===== src/rtl/hex_entry_parser.sv =====
// Assembles a signed hex number from an ASCII byte stream, terminated by TERM_CHAR.
// Emits one-cycle value_valid / err / abort pulses; value_out holds until the next commit.
//   state     | meaning
//   ST_IDLE   | no entry in progress
//   ST_SIGNED | sign seen, no digits yet
//   ST_DIGITS | at least one digit accepted
module hex_entry_parser #(
  parameter int unsigned NDIGITS   = 4,
  parameter bit          SIGN_EN   = 1'b1,
  parameter logic [7:0]  TERM_CHAR = 8'h0D,
  parameter bit          UPPER_EN  = 1'b1,
  localparam int unsigned W  = 4 * NDIGITS,
  localparam int unsigned CW = $clog2(NDIGITS + 1)
) (
  input  logic          clk,
  input  logic          rst_n,
  input  logic [7:0]    charData,
  input  logic          charDataValid,
  output logic [W-1:0]  value_out,
  output logic          value_neg,
  output logic          value_valid,
  output logic          err,
  output logic          abort,
  output logic          busy,
  output logic [CW-1:0] digit_cnt
);

  typedef enum logic [1:0] {ST_IDLE, ST_SIGNED, ST_DIGITS} state_t;

  localparam logic [CW-1:0] MAX_CNT = CW'(NDIGITS);

  state_t        state_q, state_d;
  logic [W-1:0]  acc_q, acc_d;
  logic [CW-1:0] cnt_q, cnt_d;
  logic          neg_q, neg_d;
  logic [W-1:0]  value_q, value_d;
  logic          value_neg_q, value_neg_d;
  logic          valid_q, valid_d;
  logic          err_q, err_d;
  logic          abort_q, abort_d;
  logic          busy_q, busy_d;

  logic       is_digit, is_esc, is_term, is_sign, clear;
  logic [3:0] nibble;

  always_comb begin
    is_digit = 1'b0;
    nibble   = 4'd0;
    if (charData >= 8'h30 && charData <= 8'h39) begin
      is_digit = 1'b1;
      nibble   = charData[3:0];
    end else if (charData >= 8'h61 && charData <= 8'h66) begin
      is_digit = 1'b1;
      nibble   = charData[3:0] + 4'd9;
    end else if (UPPER_EN && charData >= 8'h41 && charData <= 8'h46) begin
      is_digit = 1'b1;
      nibble   = charData[3:0] + 4'd9;
    end
    // Digit and ESC classes take priority should TERM_CHAR collide with them.
    is_esc  = !is_digit && (charData == 8'h1B);
    is_term = !is_digit && !is_esc && (charData == TERM_CHAR);
    is_sign = (charData == 8'h2B) || (charData == 8'h2D);
  end

  always_comb begin
    state_d     = state_q;
    acc_d       = acc_q;
    cnt_d       = cnt_q;
    neg_d       = neg_q;
    value_d     = value_q;
    value_neg_d = value_neg_q;
    valid_d     = 1'b0;
    err_d       = 1'b0;
    abort_d     = 1'b0;
    clear       = 1'b0;
    if (charDataValid) begin
      unique case (state_q)
        ST_IDLE, ST_SIGNED: begin
          if (is_digit) begin
            acc_d   = W'(nibble);
            cnt_d   = CW'(1);
            state_d = ST_DIGITS;
          end else if (is_esc) begin
            abort_d = (state_q == ST_SIGNED);
            clear   = 1'b1;
          end else if (is_sign && SIGN_EN && state_q == ST_IDLE) begin
            neg_d   = (charData == 8'h2D);
            state_d = ST_SIGNED;
          end else begin
            err_d = 1'b1;
            clear = 1'b1;
          end
        end
        ST_DIGITS: begin
          if (is_digit && cnt_q != MAX_CNT) begin
            acc_d = W'({acc_q, nibble});
            cnt_d = cnt_q + CW'(1);
          end else if (is_term) begin
            value_d     = neg_q ? (~acc_q + W'(1)) : acc_q;
            value_neg_d = neg_q;
            valid_d     = 1'b1;
            clear       = 1'b1;
          end else if (is_esc) begin
            abort_d = 1'b1;
            clear   = 1'b1;
          end else begin
            err_d = 1'b1;
            clear = 1'b1;
          end
        end
        default: clear = 1'b1;
      endcase
    end
    if (clear) begin
      state_d = ST_IDLE;
      acc_d   = '0;
      cnt_d   = '0;
      neg_d   = 1'b0;
    end
    busy_d = (state_d != ST_IDLE);
  end

  always_ff @(posedge clk or negedge rst_n) begin
    if (!rst_n) begin
      state_q     <= ST_IDLE;
      acc_q       <= '0;
      cnt_q       <= '0;
      neg_q       <= 1'b0;
      value_q     <= '0;
      value_neg_q <= 1'b0;
      valid_q     <= 1'b0;
      err_q       <= 1'b0;
      abort_q     <= 1'b0;
      busy_q      <= 1'b0;
    end else begin
      state_q     <= state_d;
      acc_q       <= acc_d;
      cnt_q       <= cnt_d;
      neg_q       <= neg_d;
      value_q     <= value_d;
      value_neg_q <= value_neg_d;
      valid_q     <= valid_d;
      err_q       <= err_d;
      abort_q     <= abort_d;
      busy_q      <= busy_d;
    end
  end

  assign value_out   = value_q;
  assign value_neg   = value_neg_q;
  assign value_valid = valid_q;
  assign err         = err_q;
  assign abort       = abort_q;
  assign busy        = busy_q;
  assign digit_cnt   = cnt_q;

endmodule


===== config.mk =====
export PLATFORM = ihp-sg13g2
export DESIGN_NAME = hex_entry_parser
export DESIGN_NICKNAME = d
export VERILOG_FILES = /design/src/rtl/hex_entry_parser.sv
export SDC_FILE = /design/constraint.sdc
export NUM_CORES = 1
export LEC_CHECK = 0
export ABC_AREA = 1
export BUFFER_PORTS_ARGS = -buffer_cell sg13g2_buf_2
export CORE_ASPECT_RATIO = 1.4
export CORE_MARGIN = 24
export CORE_UTILIZATION = 51
export CTS_CLUSTER_SIZE = 7
export DETAILED_ROUTE_END_ITERATION = 8
export HOLD_SLACK_MARGIN = 0.08
export PLACE_DENSITY = 0.77
export SYNTH_ARGS = -nofsm -noshare
export SYNTH_HDL_FRONTEND = slang
export SYNTH_SLANG_ARGS = --single-unit

===== constraint.sdc =====
create_clock -name clk -period 1.5 [get_ports clk]
set_clock_uncertainty 0.2 [all_clocks]
set_input_delay 0.15 -clock clk [delete_from_list [all_inputs] [get_ports clk]]
set_output_delay 0.15 -clock clk [all_outputs]
set_load 0.02 [all_outputs]

==> results of run 1 <==
-- cells in the mapped netlist --
| library cell | count |
|---|---|
| nand4_1 | 14 |
| a21oi_2 | 2 |
| buf_1 | 5 |
| a22oi_1 | 1 |
| inv_2 | 5 |
| nand2_2 | 2 |
| nand3b_1 | 1 |
| and2_1 | 1 |
| inv_4 | 1 |
| a21o_1 | 5 |
| or2_1 | 1 |
| dfrbpq_1 | 43 |
| o21ai_1 | 21 |
| buf_2 | 3 |
| xor2_1 | 1 |
| nor3_2 | 5 |
| nor2_2 | 3 |
| nand2b_1 | 2 |
| a21oi_1 | 30 |
| nor2_1 | 25 |
| nand2_1 | 22 |
| xnor2_1 | 10 |
| nor3_1 | 9 |
| nand3_1 | 10 |
| inv_1 | 34 |
-- power groups by stage --
stage / Clock (mW) / Combinational [mW] / Sequential [mW]
finish: 0.478 / 0.186 / 1.58
global route: 0.533 / 0.207 / 1.58
CTS: 0.488 / 0.180 / 1.58
detailed placement: 0 / 0.162 / 1.60
global placement: 0 / 0.158 / 1.60
floorplan: 0 / 0.0650 / 1.61
-- layout by cell type (no fill, tap or decap) --
master         Yosys  layout
nand2_2            2       5
nand3_1           10      10
nor2_1            25      23
xor2_1             1       1
o21ai_1           21      21
dlygate4sd3_1      0       5
buf_8              0       5
a22oi_1            1       1
buf_4              0      10
dfrbpq_1          43      41
nor3_1             9       7
a21oi_2            2       7
nand2_1           22      19
a21oi_1           30      25
buf_1              5      61
inv_1             34      37
inv_2              5       7
or2_1              1       1
and2_1             1       1
a21o_1             5       5
xnor2_1           10      10
nor3_2             5       7
nand4_1           14      14
buf_2              3      40
nand2b_1           2       2
nor2_2             3       5
dfrbpq_2           0       2
nand3b_1           1       1
inv_4              1       1
-- routing by layer --
layer   share of wire  vias to the layer above  track usage
Metal1              -                     1125            -
Metal2           0.59                      940       0.1676
Metal3           0.36                       65      0.07665
Metal4          0.054                        0    0.0007296
Metal5              0                        -            0
-- logic make-up (layout without fill, tap and decap cells) --
logic type	after synthesis	in the layout
DFF	43	43
AOI/OAI and AO/OA	59	59
buffers and inverters	48	166
and+or+nand+nor	95	95
xor gates and xnor gates	11	11
-- flip-flops by register name (all words and copies together) (netlist names) --
name         cells
abort            1
acc_q           16
busy             1
digit_cnt        3
err              1
neg_q            1
state_q          2
value_neg        1
value_out       16
value_valid      1
-- final timing paths --
| check | start | cells past startpoint | endpoint |
|---|---|---|---|
| setup / recovery | acc_q[1] | 11 | value_out[13] |
| hold / removal | charData[0] | 6 | acc_q[0] |
| setup reg to reg | acc_q[1] | 11 | value_out[13] |
| hold reg to reg | value_out[15] | 2 | value_out[15] |
| max in group asynchronous | rst_n | 4 | value_out[3] |
| min in group asynchronous | rst_n | 2 | acc_q[15] |
-- stage by stage --
stage                     cells  hold WS (ps)  TNS, ps  cell area [um^2]
after floorplan             256         47.01        0              3979
final                       374         92.39   -6.848              5160
after global routing        374         108.0   -706.1              5160
after detailed placement    347         90.81    -2080              4788
after global placement      347         78.33   -817.1              4788
after CTS                   374         86.47   -14.29              5095
-- critical path: cells and delay by family (launching register included) --
family / cells / cell delay (ps)
AO/OA/AOI/OAI: 2 / 110
AND/OR/NAND/NOR: 7 / 680
flip-flops: 1 / 190
buffers and inverters: 2 / 220
-- layout make-up --
type	count	share of cell area
clock inverters	5	0.005274
repair buffers	112	0.1976
multi-input cells	165	0.3172
flip-flops and latches	43	0.4089
clock buffers	9	0.02532
inverters	40	0.04571
-- timing repair --
action                                  CTS  global route
hold buffers                              5             0
pin swaps                                 0             1
endpoints found under the setup margin   13            27
setup buffers                             8             4
resized for setup                         1            16
endpoints found under the hold margin     7             0
==> metrics.txt, run 1 <==
vias per std cell 5.695; Max FO, Critical Path 4; clk root buf buf_4; n_taps 0; arrival time at the worst endpoint 1410 ps; internal power consumption 1.876 mW; Initial Util 0.5442; failing checks setup timing; diode count 0; sequential area share after synthesis 0.5294; synthesized cell area 3979 um^2; CP Capture Type register; Avg Cell Area, Syn 15.54 um^2; RSZ-0062 raised after global routing yes; vias 2130; Simple-Gate Fraction of Synth Area 0.2139; gr usage total 0.05844; I/O Pins 35; PwrDens 434.3 nW/um^2; first-pass GRT wire length 12.62 mm; Multi-input gate area 1637 um^2; largest family of logic cells by synthesized area simple AND/OR/NAND/NOR gates; biggest area consumer among synthesized cells dfrbpq_1; Area Overhead vs Synth 29.69%; 1st-pass router iterations 4; Critical Path, Cell by Cell nor2_2 > nand4_1 > buf_2 > nor3_2 > nand4_1 > nor3_2 > buf_1 > nand2_2 > a21oi_2 > nand2b_1 > a21oi_2; Switch Pwr 0.3649 mW; TritonCTS clock tree done; Setup CP Type register to register; DRT antenna net count 0; Tmin final 1505 ps; CP peak stage delay 190 ps; vias in the first global route 2066; Reg2Reg Setup Slack -5 ps; # fillers 357; Final Cycle Share 1.004; # port buffers 34; crit start category register; synth unique cells 25; Max Cap Violations 0; antenna violations before repair 0; Clock Pin Slew Worst Setup and Hold Paths 40 ps; pins over their fanout limit 0; Slew @ Worst Pin 278.6 ps; Rows 26; final core occ 0.7057; Lkg Pwr 165.2 nW; FMAX 664.3 MHz; clock power share 0.213; pre-CTS setup slack -157.4 ps; Net Sw Frac 0.1628; DR WL/cell 20.88 um; Placer Congestion 0.4729; Final Worst Setup Slack -5.443 ps; Worst EP required 1410 ps; die area 18710 um^2; post-synthesis xor/xnor area fraction 0.04013; Hold Crit Class primary input to register; drt initial violations 142; share of cells above drive strength 1 0.2380; WL final 7.808 mm; Metal3 Wirelength 2.795 mm; nets@finish 382; H-Tree Depth 3; Relative slew margins 0.8889; Clock Latency Late Sink 220 ps; Flop pwr share 0.704; DRC errors left 0; combinational fraction of design power 0.083; core area 7312 um^2; Pwr Total 2.241 mW; Post-Syn Nets 267; VDD IR-drop max 4.602 mV; CTS buffer count 9; Post-DP HPWL 6.260 mm; top cells by area, synth dfrbpq_1 53%, a21oi_1 6.8%, o21ai_1 4.8%; Syn Inst Count 256; Metal2 WL 4.590 mm; post-synthesis compound-gate area fraction 0.1423; Ys Warns 1; status complete, but fails checks; Sequential Area 2110 um^2; Die Wd 122.7 um; final count of negative-setup-slack endpoints 2; clock sinks 43; Clock Tree Buf Depth 2; post-synthesis mux area share 0; post-synthesis register bit count 43; proportion of netlist area held by the largest area contributor 0.5294; Worst path slowest cell dfrbpq_1; total gr overflow 0; largest net degree at the start of global routing 9; Final Hold Vio Count 0; final slew viol count 0; Metal4 routed WL 422 um; chip height 152.5 um
Note: power is estimated with default switching activity, not from simulation.
==> run 2, diff against run 1 <==
Settings changed: SKIP_CTS_REPAIR_TIMING from default to 1.
==> metrics.txt, run 2 (same netlist as run 1, synthesis figures left out) <==
Clock Tree Buf Depth 2 (unchanged); Sequential Area 2110 um^2 (unchanged); VDD IR-drop max 4.628 mV (+0.55%); commonest non-fill, non-tap cell in the layout buf_1; Buf/Inv on CP 1 (-1); diode count 0 (unchanged); status complete, but fails checks; Worst path slowest cell dfrbpq_1; commonest non-fill, non-tap cells in the layout 59 x buf_1, 41 x dfrbpq_1, 40 x buf_2, 38 x inv_1, 26 x a21oi_1; RSZ-0062 raised after global routing yes; Final Cycle Share 1.031 (+0.02710); final slew viol count 0 (unchanged); final count of negative-setup-slack endpoints 4 (+2); Tmin final 1546 ps (+40.66 ps); Critical Path, Cell by Cell nor2_2 > nand4_1 > nor3_2 > nand4_1 > nor3_2 > buf_1 > nand2_2 > a21oi_2 > nand2b_1 > a21oi_2; Relative slew margins 0.9127 (+0.02375); vias per std cell 5.660 (-0.61%); GR peak layer Metal2; Final Worst Setup Slack -46.10 ps (-40.66 ps); Metal3 Track Usage GR 0.07553 (-0.001116); Pwr Total 2.232 mW (-0.38%); H-Tree Depth 3 (unchanged); share of cells above drive strength 1 0.2345 (-0.003467); largest net degree at the start of global routing 9 (unchanged); # fillers 361 (+1.1%); core area 7312 um^2 (unchanged); Multi-input gate area 1631 um^2 (-0.33%); Clock Latency Late Sink 220 ps (about the same); DRC errors left 0 (unchanged); crit start category register; total gr overflow 0 (unchanged); Area Overhead vs Synth 28.73%; Clock Pin Slew Worst Setup and Hold Paths 40 ps (about the same); grt Metal2 use 0.1634 (-0.004134); Slew @ Worst Pin 219.0 ps (-59.56 ps); DRT antenna net count 0 (unchanged); I/O Pins 35 (unchanged); DR WL/cell 20.84 um (-0.19%); 1st-pass router iterations 4 (unchanged); chip height 152.5 um (unchanged); first-pass GRT wire length 12.32 mm (-2.4%); GRT Metal4 Usage 0 (-0.0007296); antenna violations before repair 0 (unchanged); vias 2100 (-1.4%); die area 18710 um^2 (unchanged); fin area 5122 um^2 (-0.74%); PwrDens 435.9 nW/um^2 (+0.36%); # port buffers 34 (unchanged); drt initial violations 158 (+11%); pins over their fanout limit 0 (unchanged); CP Capture Type register; Initial Util 0.5442 (unchanged); TritonCTS clock tree done; Placed Area 4788 um^2 (unchanged); n_taps 0 (unchanged); Placer Congestion 0.4729 (unchanged); Lkg Pwr 166.8 nW (+0.95%); WL final 7.731 mm (-0.99%); CP peak stage delay 190 ps (about the same); Final Hold Vio Count 0 (unchanged); Die Wd 122.7 um (unchanged); clk root buf buf_4; Setup CP Type register to register; vias in the first global route 2010 (-2.7%); gr usage total 0.05707 (-0.001376); clock sinks 43 (unchanged); Crit path max-delay family simple AND/OR/NAND/NOR gates; CTS buffer count 9 (unchanged); Max FO, Critical Path 4 (unchanged); arrival time at the worst endpoint 1450 ps (+40 ps); Max Cap Violations 0 (unchanged); Rows 26 (unchanged); failing checks setup timing; nets@finish 379 (-0.79%); Worst EP required 1410 ps (about the same); FMAX 646.8 MHz (-2.6%); Post-DP HPWL 6.260 mm (unchanged); Hold Crit Class primary input to register
## run 2: metrics by stage
step / hold slack (ps) / setup WS (ps) / cells / TNS [ps] / utilization
finish: 82.87 / -46.10 / 371 / -126.4 / 0.7005
global route: 108.0 / -188.5 / 371 / -828.1 / 0.7005
CTS: -50.17 / -49.44 / 361 / -333.7 / 0.6764
detailed placement: 90.81 / -157.4 / 347 / -2080 / 0.6548
global placement: 78.33 / -95.59 / 347 / -817.1 / 0.6548
floorplan: 47.01 / 69.80 / 256 / 0 / -
## run 2: final cells by class
cell class	instances	area share
clock inverter	5	0.005313
inverter	40	0.04570
multi-input combinational	165	0.3185
timing repair buffer	109	0.1931
clock buffer	9	0.02550
sequential	43	0.4120
## run 2: path summary, 6_finish.rpt
check,slack [ps],to,cells past startpoint,startpoint
min reg2reg,100,value_out[15],2,value_out[15]
min,80,acc_q[1],5,charData[1]
max,-50,value_out[13],10,acc_q[1]
min in group asynchronous,320,acc_q[15],2,rst_n
max in group asynchronous,380,value_out[3],4,rst_n
max reg2reg,-50,value_out[13],10,acc_q[1]
## run 2: power breakdown
part	internal, mW	total, mW	switching (mW)
sequential	1.57	1.58	0.00733
clock	0.230	0.477	0.247
combinational	0.0718	0.179	0.107
total	1.87	2.23	0.361
## run 2: worst min-delay path, cell delays in order
cell	delay [ps]
buf_2	70
nor2_1	50
buf_1	60
a21oi_1	80
o21ai_1	60
## run 2: per-layer routing
metal | up-vias | routed length (um)
Metal1 | 1114 | -
Metal4 | 0 | 318
Metal5 | - | 0
Metal3 | 56 | 2773
Metal2 | 930 | 4638
==> run 3, diff against run 2 <==
Settings changed: RECOVER_POWER from default to 50.
==> metrics.txt, run 3 (same netlist as run 1, synthesis figures left out) <==
status complete, but fails checks; failing checks setup timing; Initial Util 0.5442 (unchanged); Die Wd 122.7 um (unchanged); Clock Tree Buf Depth 2 (unchanged); Switch Pwr 0.3624 mW (+0.49%); FMAX 646.3 MHz (about the same); core area 7312 um^2 (unchanged); DR WL/cell 20.78 um (-0.27%); RSZ-0062 raised after global routing yes; Max FO, Critical Path 4 (unchanged); vias in the first global route 2010 (unchanged); Slew @ Worst Pin 222.4 ps (+3.369 ps); Area Overhead vs Synth 27.59%; drt initial violations 144 (-8.9%); Worst EP required 1410 ps (about the same); fin area 5077 um^2 (-0.89%); Rows 26 (unchanged); DRT antenna net count 0 (unchanged); n_taps 0 (unchanged); Clock Pin Slew Worst Setup and Hold Paths 40 ps (about the same); pre-CTS setup slack -157.4 ps (unchanged); antenna violations before repair 0 (unchanged); CP Capture Type register; TritonCTS clock tree done; commonest non-fill, non-tap cell in the layout buf_1; crit start category register; Lkg Pwr 166.6 nW (-0.10%); I/O Pins 35 (unchanged); total gr overflow 0 (unchanged); Post-DP HPWL 6.260 mm (unchanged); pins over their fanout limit 0 (unchanged); nets@finish 379 (unchanged); Max Cap Violations 0 (unchanged); combinational fraction of design power 0.079 (about the same); Pwr Total 2.231 mW (about the same); 1st-pass router iterations 4 (unchanged); vias 2083 (-0.81%); first-pass GRT wire length 12.32 mm (unchanged); Flop pwr share 0.707 (about the same); largest net degree at the start of global routing 9 (unchanged); Final Hold Vio Count 0 (unchanged); chip height 152.5 um (unchanged); final count of negative-setup-slack endpoints 4 (unchanged); Setup CP Type register to register; clock sinks 43 (unchanged); vias per std cell 5.615 (-0.81%); PwrDens 439.5 nW/um^2 (+0.84%); setup_tns -118.7 ps (+7.732 ps); gr usage total 0.05707 (unchanged); H-Tree Depth 3 (unchanged); Final Cycle Share 1.032 (about the same); Relative slew margins 0.9113 (-0.001344); share of cells above drive strength 1 0.1671 (-0.06739); clock power share 0.214 (about the same); clk root buf buf_4; Tmin final 1547 ps (+1.208 ps); VDD IR-drop max 4.632 mV (about the same); final slew viol count 0 (unchanged); DRC errors left 0 (unchanged); Placer Congestion 0.4729 (unchanged); Hold Crit Class primary input to register; Placed Area 4788 um^2 (unchanged); die area 18710 um^2 (unchanged); # port buffers 34 (unchanged); WL final 7.710 mm (-0.27%); CTS buffer count 9 (unchanged); diode count 0 (unchanged); Net Sw Frac 0.1624 (+0.0008646); commonest non-fill, non-tap cells in the layout 84 x buf_1, 41 x dfrbpq_1, 38 x inv_1, 26 x a21oi_1, 23 x nor2_1; Clock Latency Late Sink 220 ps (about the same); Final Worst Setup Slack -47.31 ps (-1.208 ps); arrival time at the worst endpoint 1460 ps (about the same); internal power consumption 1.869 mW (-0.15%)
[run 3: changes by cell type in the layout (fill, tap and decap cells not counted)]
cell   change
buf_1     +25
buf_2     -25
[run 3: final timing paths]
| kind | cells past startpoint | slack, ps | endpoint | start |
|---|---|---|---|---|
| setup / recovery | 10 | -50 | value_out[13] | acc_q[1] |
| hold / removal | 5 | 80 | acc_q[1] | charData[1] |
| setup reg to reg | 10 | -50 | value_out[13] | acc_q[1] |
| hold reg to reg | 2 | 100 | value_out[15] | value_out[15] |
| max in group asynchronous | 4 | 250 | value_out[3] | rst_n |
| min in group asynchronous | 2 | 380 | acc_q[15] | rst_n |
[run 3: final cells by class]
cell class              count  area (um^2)
clock buffers               9        130.6
clock inverters             5        27.22
fillers                   370         2235
inverters                  40        234.1
multi-input cells         165         1631
flip-flops and latches     43         2110
repair buffers            109        943.5
[run 3: layer usage]
layer	global-route usage	wire length [um]	vias to the layer above
Metal1	-	-	1113
Metal2	0.1634	4673	920
Metal3	0.07553	2764	50
Metal4	0	272	0
Metal5	0	0	-
[run 3: power groups by stage]
| stage | sequential, mW | clock, mW | combinational (mW) |
|---|---|---|---|
| 2_1_floorplan | 1.61 | 0 | 0.0650 |
| 3_3_place_gp | 1.60 | 0 | 0.158 |
| 3_5_place_dp | 1.60 | 0 | 0.162 |
| 4_1_cts | 1.58 | 0.488 | 0.163 |
| 5_1_grt | 1.58 | 0.533 | 0.195 |
| 6_report | 1.58 | 0.478 | 0.176 |
[run 3: through the flow]
step	hold WS [ps]	util	std cells
after floorplan	47.01	-	256
after global placement	78.33	0.6548	347
after detailed placement	90.81	0.6548	347
after CTS	-50.17	0.6764	361
after global routing	108.0	0.6943	371
final	82.47	0.6943	371
[run 3: worst max-delay path: stages (launching register included)]
cell and delay, ps:
dfrbpq_1 190, nor2_2 70, nand4_1 190, nor3_2 130, nand4_1 160, nor3_2 150, buf_1 110, nand2_2 60
a21oi_2 60, nand2b_1 80, a21oi_2 50
